File: src/rtl/uart_alu_ctrl_pkg.sv
// Shared types for the UART/ALU frame sequencer: FSM state encoding, the
// accepted opcode constants and the opcode-valid check.
package uart_alu_pkg;

  typedef enum logic [2:0] {
    WAIT_A  = 3'd0,
    WAIT_B  = 3'd1,
    WAIT_OP = 3'd2,
    COMPUTE = 3'd3,
    SEND    = 3'd4,
    WAIT_TX = 3'd5
  } state_t;

  localparam logic [5:0] OP_ADD = 6'b100000;
  localparam logic [5:0] OP_SUB = 6'b100010;
  localparam logic [5:0] OP_AND = 6'b100100;
  localparam logic [5:0] OP_OR  = 6'b100101;
  localparam logic [5:0] OP_XOR = 6'b100110;
  localparam logic [5:0] OP_NOR = 6'b100111;
  localparam logic [5:0] OP_SRA = 6'b000011;
  localparam logic [5:0] OP_SRL = 6'b000010;

  function automatic logic op_valid(input logic [5:0] op);
    case (op)
      OP_ADD, OP_SUB, OP_AND, OP_OR, OP_XOR, OP_NOR, OP_SRA, OP_SRL: return 1'b1;
      default: return 1'b0;
    endcase
  endfunction

endpackage

File: src/rtl/uart_alu_ctrl_if.sv
// Bundle of UART, ALU and status signals around the frame sequencer.
// master = sequencer side, slave = UART/ALU/environment side.
interface uart_alu_ctrl_if #(
  parameter int N_BITS = 8,
  parameter int N_OP   = 6
);
  import uart_alu_pkg::*;

  // Handshake: rx_done, tx_done, tx_start, op_err and rx_drop are single-cycle
  // pulses sampled on the rising clk edge; rx_data is valid only with rx_done,
  // tx_data is held from tx_start until the matching tx_done.
  logic [N_BITS-1:0] rx_data;
  logic              rx_done;
  logic              tx_done;
  logic [N_BITS-1:0] alu_result;
  logic [N_BITS-1:0] alu_a;
  logic [N_BITS-1:0] alu_b;
  logic [N_OP-1:0]   alu_op;
  logic [N_BITS-1:0] tx_data;
  logic              tx_start;
  logic              busy;
  logic              op_err;
  logic              rx_drop;
  state_t            dbg_state;

  modport master (
    input  rx_data, rx_done, tx_done, alu_result,
    output alu_a, alu_b, alu_op, tx_data, tx_start, busy, op_err, rx_drop, dbg_state
  );

  modport slave (
    output rx_data, rx_done, tx_done, alu_result,
    input  alu_a, alu_b, alu_op, tx_data, tx_start, busy, op_err, rx_drop, dbg_state
  );

endinterface

File: src/rtl/uart_alu_ctrl_frame_timer.sv
// Inter-byte timeout counter: counts while enabled, restarts on clear, and
// flags expiry after CYCLES-1 counts unless a clear arrives in the same cycle.
module frame_timer #(
  parameter int CYCLES = 500000
) (
  input  logic clk,
  input  logic rst,
  input  logic clear_i,
  input  logic en_i,
  output logic expired_o
);

  localparam int W = (CYCLES > 2) ? $clog2(CYCLES) : 1;
  localparam logic [W-1:0] LIMIT = W'(CYCLES - 1);

  logic [W-1:0] cnt_q, cnt_d;

  assign expired_o = en_i && !clear_i && (cnt_q == LIMIT);

  always_comb begin
    cnt_d = cnt_q + W'(1);
    if (clear_i || !en_i || expired_o) cnt_d = '0;
  end

  always_ff @(posedge clk or posedge rst) begin
    if (rst) cnt_q <= '0;
    else     cnt_q <= cnt_d;
  end

endmodule

File: src/rtl/uart_alu_ctrl.sv
// Frame sequencer between UART and combinational ALU: collects A, B, opcode,
// launches one transmission of the result. Optional timeout: UART_ALU_TIMEOUT_EN.
module uart_alu_ctrl
  import uart_alu_pkg::*;
#(
  parameter int N_BITS         = 8,
  parameter int N_OP           = 6,
  parameter int TIMEOUT_CYCLES = 500000
) (
  input logic             clk,
  input logic             reset,
  uart_alu_ctrl_if.master bus
);

  state_t            state_q, state_d;
  logic [N_BITS-1:0] alu_a_q, alu_a_d;
  logic [N_BITS-1:0] alu_b_q, alu_b_d;
  logic [N_OP-1:0]   alu_op_q, alu_op_d;
  logic [N_BITS-1:0] tx_data_q, tx_data_d;
  logic              tx_start_q, tx_start_d;
  logic              op_err_q, op_err_d;
  logic              rx_drop_q, rx_drop_d;
  logic              expired;
  logic              op_ok;

`ifdef UART_ALU_TIMEOUT_EN
  frame_timer #(.CYCLES(TIMEOUT_CYCLES)) u_frame_timer (
    .clk       (clk),
    .rst       (reset),
    .clear_i   (bus.rx_done),
    .en_i      ((state_q == WAIT_B) || (state_q == WAIT_OP)),
    .expired_o (expired)
  );
`else
  logic unused_timeout;
  assign unused_timeout = ^TIMEOUT_CYCLES;
  assign expired        = 1'b0;
`endif

  assign op_ok = op_valid(bus.rx_data[N_OP-1:0]) && (bus.rx_data[N_BITS-1:N_OP] == '0);

  always_comb begin
    state_d    = state_q;
    alu_a_d    = alu_a_q;
    alu_b_d    = alu_b_q;
    alu_op_d   = alu_op_q;
    tx_data_d  = tx_data_q;
    tx_start_d = 1'b0;
    op_err_d   = 1'b0;
    rx_drop_d  = 1'b0;
    case (state_q)
      WAIT_A: if (bus.rx_done) begin
        alu_a_d = bus.rx_data;
        state_d = WAIT_B;
      end
      WAIT_B: if (bus.rx_done) begin
        alu_b_d = bus.rx_data;
        state_d = WAIT_OP;
      end else if (expired) begin
        op_err_d = 1'b1;
        state_d  = WAIT_A;
      end
      WAIT_OP: if (bus.rx_done) begin
        if (op_ok) begin
          alu_op_d = bus.rx_data[N_OP-1:0];
          state_d  = COMPUTE;
        end else begin
          op_err_d = 1'b1;
          state_d  = WAIT_A;
        end
      end else if (expired) begin
        op_err_d = 1'b1;
        state_d  = WAIT_A;
      end
      // tx_start is registered, so it is raised on entry to SEND.
      COMPUTE: begin
        tx_data_d  = bus.alu_result;
        tx_start_d = 1'b1;
        rx_drop_d  = bus.rx_done;
        state_d    = SEND;
      end
      SEND: begin
        rx_drop_d = bus.rx_done;
        state_d   = WAIT_TX;
      end
      WAIT_TX: begin
        rx_drop_d = bus.rx_done;
        if (bus.tx_done) state_d = WAIT_A;
      end
      default: state_d = WAIT_A;
    endcase
  end

  always_ff @(posedge clk or posedge reset) begin
    if (reset) begin
      state_q    <= WAIT_A;
      alu_a_q    <= '0;
      alu_b_q    <= '0;
      alu_op_q   <= '0;
      tx_data_q  <= '0;
      tx_start_q <= 1'b0;
      op_err_q   <= 1'b0;
      rx_drop_q  <= 1'b0;
    end else begin
      state_q    <= state_d;
      alu_a_q    <= alu_a_d;
      alu_b_q    <= alu_b_d;
      alu_op_q   <= alu_op_d;
      tx_data_q  <= tx_data_d;
      tx_start_q <= tx_start_d;
      op_err_q   <= op_err_d;
      rx_drop_q  <= rx_drop_d;
    end
  end

  assign bus.alu_a     = alu_a_q;
  assign bus.alu_b     = alu_b_q;
  assign bus.alu_op    = alu_op_q;
  assign bus.tx_data   = tx_data_q;
  assign bus.tx_start  = tx_start_q;
  assign bus.op_err    = op_err_q;
  assign bus.rx_drop   = rx_drop_q;
  assign bus.busy      = (state_q != WAIT_A);
  assign bus.dbg_state = state_q;

endmodule

File: src/flat_wrapper.sv
// flat-port wrapper written by rule: the top's interface ports become plain ports
module uart_alu_ctrl_flat import uart_alu_pkg::*;
#(
  parameter int N_BITS         = 8,
  parameter int N_OP           = 6,
  parameter int TIMEOUT_CYCLES = 500000
)
  (clk, reset, bus_rx_data, bus_rx_done, bus_tx_done, bus_alu_result, bus_alu_a, bus_alu_b, bus_alu_op, bus_tx_data, bus_tx_start, bus_busy, bus_op_err, bus_rx_drop, bus_dbg_state);
  uart_alu_ctrl_if #(.N_BITS(N_BITS), .N_OP(N_OP)) bus_i ();
  input logic clk;
  input logic reset;
  input wire logic [$bits(bus_i.rx_data)-1:0] bus_rx_data;
  input wire logic [$bits(bus_i.rx_done)-1:0] bus_rx_done;
  input wire logic [$bits(bus_i.tx_done)-1:0] bus_tx_done;
  input wire logic [$bits(bus_i.alu_result)-1:0] bus_alu_result;
  output wire logic [$bits(bus_i.alu_a)-1:0] bus_alu_a;
  output wire logic [$bits(bus_i.alu_b)-1:0] bus_alu_b;
  output wire logic [$bits(bus_i.alu_op)-1:0] bus_alu_op;
  output wire logic [$bits(bus_i.tx_data)-1:0] bus_tx_data;
  output wire logic [$bits(bus_i.tx_start)-1:0] bus_tx_start;
  output wire logic [$bits(bus_i.busy)-1:0] bus_busy;
  output wire logic [$bits(bus_i.op_err)-1:0] bus_op_err;
  output wire logic [$bits(bus_i.rx_drop)-1:0] bus_rx_drop;
  output wire logic [$bits(bus_i.dbg_state)-1:0] bus_dbg_state;
  assign bus_i.rx_data = bus_rx_data;
  assign bus_i.rx_done = bus_rx_done;
  assign bus_i.tx_done = bus_tx_done;
  assign bus_i.alu_result = bus_alu_result;
  assign bus_alu_a = bus_i.alu_a;
  assign bus_alu_b = bus_i.alu_b;
  assign bus_alu_op = bus_i.alu_op;
  assign bus_tx_data = bus_i.tx_data;
  assign bus_tx_start = bus_i.tx_start;
  assign bus_busy = bus_i.busy;
  assign bus_op_err = bus_i.op_err;
  assign bus_rx_drop = bus_i.rx_drop;
  assign bus_dbg_state = bus_i.dbg_state;
  uart_alu_ctrl #(.N_BITS(N_BITS), .N_OP(N_OP), .TIMEOUT_CYCLES(TIMEOUT_CYCLES)) u_core (.clk(clk), .reset(reset), .bus(bus_i));
endmodule
File: config.mk
export PLATFORM = asap7
export DESIGN_NAME = uart_alu_ctrl_flat
export DESIGN_NICKNAME = d
export VERILOG_FILES = /design/src/rtl/uart_alu_ctrl_pkg.sv /design/src/rtl/uart_alu_ctrl_if.sv /design/src/rtl/uart_alu_ctrl_frame_timer.sv /design/src/rtl/uart_alu_ctrl.sv /design/src/flat_wrapper.sv
export SDC_FILE = /design/constraint.sdc
export NUM_CORES = 1
export LEC_CHECK = 0
export BUFFER_PORTS_ARGS = -buffer_cell BUFx2_ASAP7_75t_R
export CORE_ASPECT_RATIO = 1.5
export CORE_UTILIZATION = 52
export CORNER = WC
export DETAILED_ROUTE_END_ITERATION = 10
export PLACE_DENSITY = 0.81
export SETUP_SLACK_MARGIN = 50.0
export SLEW_MARGIN = 10
export SYNTH_ARGS = -nofsm -noshare
export SYNTH_HDL_FRONTEND = slang
export SYNTH_SLANG_ARGS = --single-unit
File: constraint.sdc
# times in ps, capacitances in fF
create_clock -name clk -period 480 [get_ports clk]
set_clock_uncertainty 15 [all_clocks]
set_input_delay 24 -clock clk [delete_from_list [all_inputs] [get_ports clk]]
set_output_delay 24 -clock clk [all_outputs]
set_load 0.5 [all_outputs]
Word-level counts from Yosys, hierarchy flattened
Index checks and enable logic that the tools add are counted.
{"block": "totals", "ff_bits": 36, "input_bits": 20, "out_inout_bits": 37, "wordCells": 47}
{"block": "op_classes", "n_eq_ne": 17, "muxes": 12, "n_reduce_logical": 10}
{"cell": "$eq A6 B6 Y1 const B", "n": 6}
{"cell": "$pmux W3 S6", "n": 1}
{"cell": "$eq A6 B2 Y1 const B", "n": 2}
{"cell": "$mux W3", "n": 4}
{"cell": "$ne A2 B2 Y1 const B", "n": 4}
{"cell": "$reduce_or A8 Y1", "n": 1}
{"cell": "$eq A3 B2 Y1 const B", "n": 2}
{"cell": "$eq A3 B3 Y1 const B", "n": 2}
{"cell": "$mux W1", "n": 6}
{"cell": "$reduce_and A2 Y1", "n": 2}
{"cell": "$reduce_and A4 Y1", "n": 1}
{"cell": "$eq A3 B1 Y1 const B", "n": 1}
{"cell": "$logic_not A3 Y1", "n": 1}
{"cell": "$reduce_and A3 Y1", "n": 1}
{"cell": "$reduce_bool A3 Y1", "n": 1}
{"cell": "$reduce_or A3 Y1", "n": 1}
{"cell": "$logic_not A2 Y1", "n": 1}
{"cell": "$mux W2", "n": 1}
{"cell": "$logic_and A1 B1 Y1", "n": 1}

Longest topological paths before layout
Gate-level depths: netlist of run 1.
{"block": "depth", "depth_word": 7, "depth_mapped": 6, "ltp_nobuf": 4}

Least setup slack after synthesis of run 1
Ideal clock, no wire load.
{"block": "synth_timing", "path_type": "register to register", "start": "register u_core.state_q[1] (netlist: u_core.bus.dbg_state[1])", "end": "register u_core.alu_b_q[5] (netlist: u_core.bus.alu_b[5])", "setup_ps": 34.8, "t_arrival_ps": 315.7, "t_required_ps": 430.2, "path_slack_ps": 114.5, "stages_incl_launch_ff": 7, "path_buffers": 3, "synth_period_minus_slack_ps": 365.5, "cell_sequence": "DFFASRHQNx1 -> BUFx2 -> AND3x1 -> BUFx2 -> BUFx2 -> AO21x1 -> OA21x2"}
{"block": "synth_via", "elab_chain_cells": 2}
{"element": "start, declared", "line": "uart_alu_ctrl.sv:15", "rtl": "state_t state_q, state_d;"}
{"element": "start signal, assigned", "line": "uart_alu_ctrl.sv:105", "rtl": "state_q <= state_d;"}
{"element": "$eq A3 B1 Y1", "line": "uart_alu_ctrl.sv:51", "rtl": "case (state_q)"}
{"element": "$reduce_and A2 Y1 (no line)"}
{"element": "end signal, assigned", "line": "uart_alu_ctrl.sv:107", "rtl": "alu_b_q <= alu_b_d;"}
{"element": "end, declared", "line": "uart_alu_ctrl.sv:17", "rtl": "logic [N_BITS-1:0] alu_b_q, alu_b_d;"}
No other way between the ends.
A chain may end at the register's enable or synchronous reset.

Final worst setup path of run 1
{"block": "layout_timing", "start": "register u_core.state_q[1] (netlist: u_core.bus.dbg_state[1])", "end": "register u_core.alu_a_q[4] (netlist: u_core.bus.alu_a[4])"}
{"block": "layout_via", "elab_chain_cells": 2}
{"element": "$logic_not A3 Y1", "line": "uart_alu_ctrl.sv:51"}
{"element": "$reduce_and A2 Y1 (no line)"}
{"element": "end signal, assigned", "line": "uart_alu_ctrl.sv:106", "rtl": "alu_a_q <= alu_a_d;"}
{"element": "end, declared", "line": "uart_alu_ctrl.sv:16", "rtl": "logic [N_BITS-1:0] alu_a_q, alu_a_d;"}
No other way between the ends.

==> results of run 1 <==
[logic make-up (layout without fill, tap and decap cells)]
group	after synthesis	count (layout)	synth area share
simple gates	35	35	0.145
buf+inv	47	139	0.0926
flops	36	36	0.559
compound gates	50	50	0.201
other cells	1	36	0.00179
[worst max-delay path, stage by stage (launching register included)]
cell	delay [ps]
DFFASRHQNx1	135
AND3x1	86
BUFx2	70
AO21x1	40
OA21x2	32
[per-layer routing]
metal	GRT usage	vias to the layer above
M7	0	-
M6	0	0
M5	0.0473	0
M4	0.0324	53
M3	0.163	115
M2	0.165	1012
M1	-	750
[state kept, by name (all words and copies together), names as in the netlist]
| name | cells |
|---|---|
| u_core.bus.alu_a | 8 |
| u_core.bus.alu_b | 8 |
| u_core.bus.tx_data | 8 |
| u_core.bus.alu_op | 6 |
| u_core.bus.dbg_state | 3 |
| u_core.bus.op_err | 1 |
| u_core.bus.rx_drop | 1 |
| u_core.bus.tx_start | 1 |
[Yosys cell counts, drive strengths merged]
| library cell | number | area, um2 |
|---|---|---|
| OR2 | 8 | 0.700 |
| NOR3 | 2 | 0.452 |
| AO22 | 1 | 0.131 |
| AOI21 | 1 | 0.117 |
| OR3 | 5 | 0.437 |
| TIEHI | 1 | 0.0437 |
| NAND3 | 1 | 0.160 |
| DFFASRHQN | 36 | 13.6 |
| NOR2 | 3 | 0.262 |
| AO21 | 17 | 1.49 |
| AND2 | 1 | 0.0875 |
| INV | 41 | 1.81 |
| OR4 | 7 | 0.744 |
| OA21 | 31 | 3.16 |
| BUF | 6 | 0.452 |
| AND3 | 4 | 0.350 |
| NAND2 | 4 | 0.350 |
[power groups by stage]
stage | Clock (W) | Combinational (W) | Sequential, W
global placement | 0 | 0.000149 | 0.000128
finish | 0.0000403 | 0.000153 | 0.000125
CTS | 0.0000404 | 0.000154 | 0.000126
detailed placement | 0 | 0.000150 | 0.000128
global route | 0.0000421 | 0.000162 | 0.000127
floorplan | 0 | 0.000106 | 0.000125
[metrics by stage]
step | util | area [um2]
global placement | 0.700 | 31.5
finish | 0.767 | 34.5
global route | 0.767 | 34.5
floorplan | - | 25.9
CTS | 0.763 | 34.4
detailed placement | 0.700 | 31.5
[cell type report]
cell class | count | area share
repair buffers | 90 | 0.190
flip-flops and latches | 36 | 0.395
clock buffers | 6 | 0.0165
inverters | 41 | 0.0532
multi-input cells | 85 | 0.244
well taps | 60 | 0.0507
tie cells | 36 | 0.0456
clock inverters | 2 | 0.00464
[timing repair]
action	4_1_cts	5_1_grt
endpoints found under the hold margin	66	2
gates resized for setup	0	1
setup buffers	0	0
setup endpoints to repair	0	6
hold buffers	29	2
[worst max-delay path by stage]
stage / start / endpoint / slack (ps) / cells past startpoint
floorplan: u_core.bus.dbg_state[1] / u_core.bus.alu_b[5] / 115 / 6
finish: u_core.bus.dbg_state[1] / u_core.bus.alu_a[4] / 73 / 4
detailed placement: u_core.bus.dbg_state[2] / u_core.bus.rx_drop / 73 / 4
global placement: u_core.bus.dbg_state[2] / u_core.bus.rx_drop / 73 / 4
CTS: u_core.bus.dbg_state[2] / u_core.bus.rx_drop / 62 / 4
global route: u_core.bus.dbg_state[1] / u_core.bus.alu_a[7] / 61 / 4
==> flow_summary_export.csv, run 1 <==
group,metric,value,unit
drt,via_per_inst,5.42,
drt,wl_per_cell,1.43,um
timing,fin_ws,73.2,ps
die,initial_core_util,0.541,
setup_path,worstPathRequired,516,ps
timing,tns,0,ps
final_layout,num_antenna_cells,0,
power_and_ir_drop,pwr-share-clk,0.126,
drt,wl_m2,162,um
setup_path,critPathKind,"reg2reg",
logic_synthesis,yosys.cell_types.count,21,
timing,setup_viol,0,
place,hpwl,357,um
power_and_ir_drop,p_comb_frac,0.480,
place,post-place-ws,73.2,ps
power_and_ir_drop,ir_worst_vdd,5.96,mV
grt,grt_pass1_vias,1860,
final_layout,num-nets-final,315,
grt,grt-ovfl-total,0,
drt,routed-wl-m3,258,um
setup_path,ff2ff_setup_slack,73,ps
clock_network,clk_pin_slew_worst_paths,54,ps
clock_network,clock_latency,78,ps
timing,fin_crit,407,ps
die,die_h,10.4,um
setup_path,r2r_end,"u_core.bus.alu_a[4]",
final_layout,drive_gt1_frac,0.486,
drt,m4_length,47,um
place,placement.io_buffers,56,
die,rows,30,
final_layout,fillers,241,
place,place_congestion,0.521,
drt,top_layer_used,"M5",
power_and_ir_drop,netSwitchingPower,0.000102,W
final_layout,multi_input_area,8.44,um2
grt,grt_max_degree,37,
drt,antenna_left,0,
clock_network,cts.sinks,36,
power_and_ir_drop,finalPower,0.000319,W
timing,hold_ws,5.00,ps
drt,drt_iter0_markers,61,
logic_synthesis,syn_area_per_cell,0.144,um2
clock_network,clk_path_buf_depth,2,
clock_network,root_buffer,"BUFx2",
logic_synthesis,yosysWarnings,1,
die,die_w,7.59,um
hold_path,min_path_type,"in2async",
grt,grt_first_pass_wirelength,838,um
setup_path,ff2ff_path_depth,4,
logic_synthesis,ys_seq_area_frac,0.559,
drt,vias,1930,
die,ios,57,
grt,grt_usage,0.0826,
timing,worst_pin_slew,236,ps
drt,drc,0,
power_and_ir_drop,powerDensity,9230,mW/mm2
drt,firstDrtPassIters,2,
final_layout,layout.area.seq,13.6,um2
clock_network,cts_tree,"built",
place,place_inst,317,
job,maxCapViolCount,0,
setup_path,cp_data_arrival_time,443,ps
clock_network,htree_levels,2,
setup_path,start_kind,"flip-flop",
timing,grt_setup_unrepaired,"no",
power_and_ir_drop,power.leakage,320,nW
setup_path,endpoint_kind,"flip-flop",
logic_synthesis,synthCells,169,
final_layout,final_cell_mix,"BUFx2 (95), INVx1 (38), DFFASRHQNx1 (36), TIEHIx1 (36), OA21x2 (31)",
die,die_area,78.9,um2
timing,timing.slew.headroom,0.263,
power_and_ir_drop,swShare,0.320,
timing,fmax,2460,MHz
logic_synthesis,ys_ff_latch,36,
final_layout,instances_no_fill,356,
timing,slew_violations,0,
die,core,45.1,um2
power_and_ir_drop,intPower,0.000216,W
setup_path,worstPathMaxFanout,12,
setup_path,rr_startpoint,"u_core.bus.dbg_state[1]",
logic_synthesis,syn_area,24.4,um2
timing,min_period_over_period,0.848,
final_layout,synthToLayoutAreaGrowth,41.6,%
status,outcome,"finished clean",
drt,routed_wl,509,um
timing,finalHoldViolCount,0,
clock_network,cts_buffers,5,
power_and_ir_drop,seqPwrFrac,0.394,
final_layout,final_common_cell,"BUFx2",
Power figures use the tool's default switching activity.
==> run 2: changes to the inputs <==
- clock period: 480 -> 410 ps (I/O delays scaled with it)
==> run 2 against run 1 <==
Combinational power is 31% higher. Power rose by 22%. Global-route usage rose by 0.088 points. Wire length up 5.5%. First-iteration DRC count is 82% lower. Die area unchanged. Clock power increased by 11%. Critical endpoint is now u_core.bus.alu_op[5]. Largest cell class unchanged. Highest routed layer unchanged.
==> flow_summary_export.csv, run 2 (synthesis gave the netlist of run 1 again) <==
group,metric,value,unit
status,outcome,"finished clean",
setup_path,path_delay_family,"simple AND/OR/NAND/NOR gates",
setup_path,worstPathMaxFanout,5,
clock_network,clk_pin_slew_worst_paths,48,ps
setup_path,cp_data_arrival_time,397,ps
die,ios,57,
grt,grt_max_degree,37,
timing,finalHoldViolCount,0,
final_layout,num_antenna_cells,0,
place,place_congestion,0.542,
timing,tns,0,ps
die,initial_core_util,0.541,
timing,setup_viol,0,
timing,timing.slew.headroom,0.249,
final_layout,design_area,35.8,um2
hold_path,min_path_type,"in2reg",
timing,min_period_over_period,0.881,
final_layout,fillers,209,
die,die_w,7.59,um
drt,via_per_inst,5.54,
grt,grt_usage,0.0835,
final_layout,num-nets-final,330,
power_and_ir_drop,power.leakage,343,nW
clock_network,cts_tree,"built",
final_layout,final_cell_mix,"BUFx2 (105), INVx1 (37), DFFASRHQNx1 (36), TIEHIx1 (36), OA21x2 (31)",
grt,grt_pass1_vias,1929,
die,die_area,78.9,um2
place,hpwl,365,um
die,core,45.1,um2
job,maxCapViolCount,0,
power_and_ir_drop,ir_worst_vdd,6.02,mV
setup_path,worstPathRequired,445,ps
die,die_h,10.4,um
timing,fin_crit,361,ps
setup_path,critical-path-max-stage-delay,120,ps
drt,antenna_left,0,
setup_path,endpoint_kind,"flip-flop",
place,dpl_cell_area,31.8,um2
power_and_ir_drop,powerDensity,10900,mW/mm2
setup_path,ff2ff_setup_slack,49,ps
timing,slew_violations,0,
drt,wl_per_cell,1.45,um
timing,fmax,2770,MHz
drt,firstDrtPassIters,2,
setup_path,path_cells,"NAND2x1 > OR4x2 > NOR3x2 > OA21x2",
clock_network,clock_latency,76,ps
die,rows,30,
setup_path,path_buf_inv,0,
clock_network,cts.sinks,36,
drt,drc,0,
place,placement.io_buffers,56,
timing,grt_setup_unrepaired,"yes",
clock_network,htree_levels,2,
grt,grt_first_pass_wirelength,865,um
drt,vias,2055,
final_layout,final_common_cell,"BUFx2",
setup_path,start_kind,"flip-flop",
drt,drt_iter0_markers,11,
clock_network,clk_path_buf_depth,2,
clock_network,cts_buffers,5,
timing,worst_pin_slew,240,ps
final_layout,synthToLayoutAreaGrowth,46.9,%
timing,hold_ws,5.45,ps
drt,routed_wl,537,um
setup_path,critPathKind,"reg2reg",
grt,grt-ovfl-total,0,
final_layout,drive_gt1_frac,0.521,
setup_path,slowest_stage,"DFFASRHQNx1",
clock_network,root_buffer,"BUFx2",
==> run 2: cell count changes in the layout (fill, tap and decap cells not counted), sizes merged <==
| cell | before | now |
|---|---|---|
| BUF | 96 | 113 |
| INV | 43 | 41 |
==> run 2: worst paths after layout <==
| check | to | from | cells after the start |
|---|---|---|---|
| max | u_core.bus.alu_op[5] | u_core.bus.dbg_state[2] | 4 |
| min reg2reg | u_core.bus.alu_op[4] | u_core.bus.alu_op[4] | 1 |
| max in group asynchronous | u_core.bus.rx_drop | reset | 3 |
| max reg2reg | u_core.bus.alu_op[5] | u_core.bus.dbg_state[2] | 4 |
| min in group asynchronous | u_core.bus.alu_b[2] | reset | 3 |
| min | u_core.bus.tx_data[7] | bus_alu_result[7] | 4 |
==> run 2: per-layer routing <==
metal,routed length (um),part of all wire,global-route usage,up-vias
M1,-,-,-,780
M2,166,0.31,0.158,1080
M3,270,0.50,0.175,154
M4,57,0.11,0.0340,41
M5,42,0.078,0.0422,0
M6,0,0,0,0
M7,0,0,0,-
==> run 2: what timing repair did <==
item,CTS,global route
setup endpoints to repair,32,27
hold buffers,29,4
resized for setup,5,6
setup buffers,3,7
pin swaps,1,2
endpoints found under the hold margin,66,4
==> run 2: cell type report <==
type                            count  area (um2)  area share
Timing Repair Buffer              105        7.81       0.218
Tap cell                           60        1.75      0.0488
Inverter                           41        1.85      0.0517
Clock buffer                        8       0.685      0.0191
Tie cell                           36        1.57      0.0439
Multi-Input combinational cell     85        8.51       0.238
Sequential cell                    36        13.6       0.381
==> run 2: worst min-delay path, cell delays in order <==
cell and delay, ps:
BUFx2 23, BUFx2 26, OR2x2 34, OA21x2 24
==> run 2: through the flow <==
step / util / setup WS, ps / cells / power (W)
global route: 0.795 / 38.9 / 371 / 0.000405
detailed placement: 0.705 / 37.1 / 320 / 0.000329
finish: 0.795 / 48.7 / 371 / 0.000390
CTS: 0.774 / 47.0 / 360 / 0.000379
floorplan: - / 50.3 / 204 / 0.000271
global placement: 0.705 / 42.3 / 320 / 0.000326
==> run 2: power by group <==
part,internal [W],switching (W)
Sequential,0.000133,0.0000126
Clock,0.0000198,0.0000248
Combinational,0.000114,0.0000854
==> run 3: changes to the inputs <==
- GPL_ROUTABILITY_DRIVEN: unset -> 0
- PLACE_DENSITY: 0.81 -> 0.85
==> run 3 against run 2 <==
Utilization increased by 1.2 points. Largest cell class unchanged. Clock-buffer cell count did not move. Non-clock buffer count rose by 3. Highest routed layer unchanged. Critical path type unchanged. Register-to-register slack improved by 2 ps.
==> flow_summary_export.csv, run 3 (synthesis gave the netlist of run 1 again) <==
group,metric,value,unit
clock_network,clock_latency,77,ps
clock_network,cts.sinks,36,
clock_network,clk_pin_slew_worst_paths,53,ps
place,hpwl,371,um
place,place_inst,319,
timing,slew_violations,0,
drt,wl_per_cell,1.51,um
final_layout,final_cell_mix,"BUFx2 (106), INVx1 (37), DFFASRHQNx1 (36), TIEHIx1 (36), OA21x2 (31)",
final_layout,fillers,223,
hold_path,min_path_type,"in2async",
setup_path,start_kind,"flip-flop",
place,placement.io_buffers,56,
timing,fin_crit,360,ps
setup_path,worstPathRequired,446,ps
status,outcome,"finished clean",
drt,via_per_inst,5.50,
final_layout,synthToLayoutAreaGrowth,49.1,%
timing,hold_ws,2.95,ps
final_layout,final_common_cell,"BUFx2",
drt,routed-wl-m3,317,um
power_and_ir_drop,ir_worst_vdd,5.94,mV
power_and_ir_drop,powerDensity,11200,mW/mm2
drt,vias,2057,
timing,fin_ws,50.3,ps
power_and_ir_drop,finalPower,0.000407,W
final_layout,drive_gt1_frac,0.525,
timing,min_period_over_period,0.877,
grt,grt_pass1_vias,1973,
job,maxCapViolCount,0,
setup_path,startpoint,"u_core.bus.dbg_state[0]",
timing,finalHoldViolCount,0,
grt,grt_usage,0.0838,
drt,m4_length,55,um
setup_path,cp_data_arrival_time,396,ps
clock_network,htree_levels,2,
grt,grt_first_pass_wirelength,858,um
timing,fmax,2780,MHz
die,die_w,7.59,um
die,die_h,10.4,um
die,core,45.1,um2
final_layout,instances_no_fill,374,
setup_path,critPathKind,"reg2reg",
grt,grt-ovfl-total,0,
setup_path,rr_startpoint,"u_core.bus.dbg_state[0]",
setup_path,endpoint_kind,"flip-flop",
timing,grt_setup_unrepaired,"yes",
setup_path,ff2ff_path_depth,5,
clock_network,clk_path_buf_depth,2,
die,die_area,78.9,um2
drt,routed_wl,566,um
die,rows,30,
final_layout,num-nets-final,333,
timing,tns,0,ps
setup_path,worstPathMaxFanout,7,
place,post-place-ws,37.4,ps
clock_network,cts_tree,"built",
power_and_ir_drop,power.leakage,355,nW
clock_network,root_buffer,"BUFx2",
drt,antenna_left,0,
timing,timing.slew.headroom,0.274,
drt,drc,0,
clock_network,cts_buffers,5,
timing,setup_viol,0,
grt,grt_max_degree,37,
drt,firstDrtPassIters,4,
drt,wl_m2,159,um
drt,drt_iter0_markers,19,
die,initial_core_util,0.541,
timing,worst_pin_slew,232,ps
die,ios,57,
final_layout,num_antenna_cells,0,
run 3: path summary, 6_finish.rpt:
check	to	slack, ps
max	u_core.bus.dbg_state[1]	50
min	u_core.bus.alu_a[3]	3
max reg2reg	u_core.bus.dbg_state[1]	50
min reg2reg	u_core.bus.alu_op[3]	74
max in group asynchronous	u_core.bus.alu_a[5]	319
min in group clk	u_core.bus.tx_data[1]	4
run 3: critical path, stage by stage (launching register included):
cell,delay [ps]
DFFASRHQNx1,107
INVx2,33
BUFx3,36
OR4x2,62
OR3x1,51
NAND3x1,28
run 3: where the power goes:
part,switching [W],internal (W)
clock network,0.0000267,0.0000321
registers,0.0000129,0.000133
logic,0.0000868,0.000116
total,0.000126,0.000281
run 3: final cells by class:
cell class                      count  area (um2)  area share
Clock buffer                        8       0.948      0.0261
Timing Repair Buffer              108        8.09       0.222
Tap cell                           60        1.75      0.0481
Multi-Input combinational cell     85        8.51       0.234
Tie cell                           36        1.57      0.0433
Inverter                           41        1.85      0.0509
Sequential cell                    36        13.6       0.375
run 3: stage by stage:
step / instance area [um2] / util
floorplan: 25.9 / -
global placement: 31.7 / 0.704
detailed placement: 31.7 / 0.704
CTS: 35.1 / 0.780
global route: 36.4 / 0.807
finish: 36.4 / 0.807
run 3: routing by layer:
metal / GRT usage / vias to the layer above / part of all wire
M1: - / 786 / -
M2: 0.151 / 1079 / 0.28
M3: 0.190 / 151 / 0.56
M4: 0.0293 / 41 / 0.097
M5: 0.0340 / 0 / 0.058
M6: 0 / 0 / 0
M7: 0 / - / 0
run 3: what timing repair did:
| item | in CTS | in global routing |
|---|---|---|
| hold buffers | 29 | 6 |
| gates resized for setup | 2 | 12 |
| gates cloned | 0 | 1 |
| pin swaps | 0 | 2 |
| setup buffers | 4 | 7 |
| setup endpoints to repair | 24 | 29 |
| endpoints found under the hold margin | 66 | 6 |
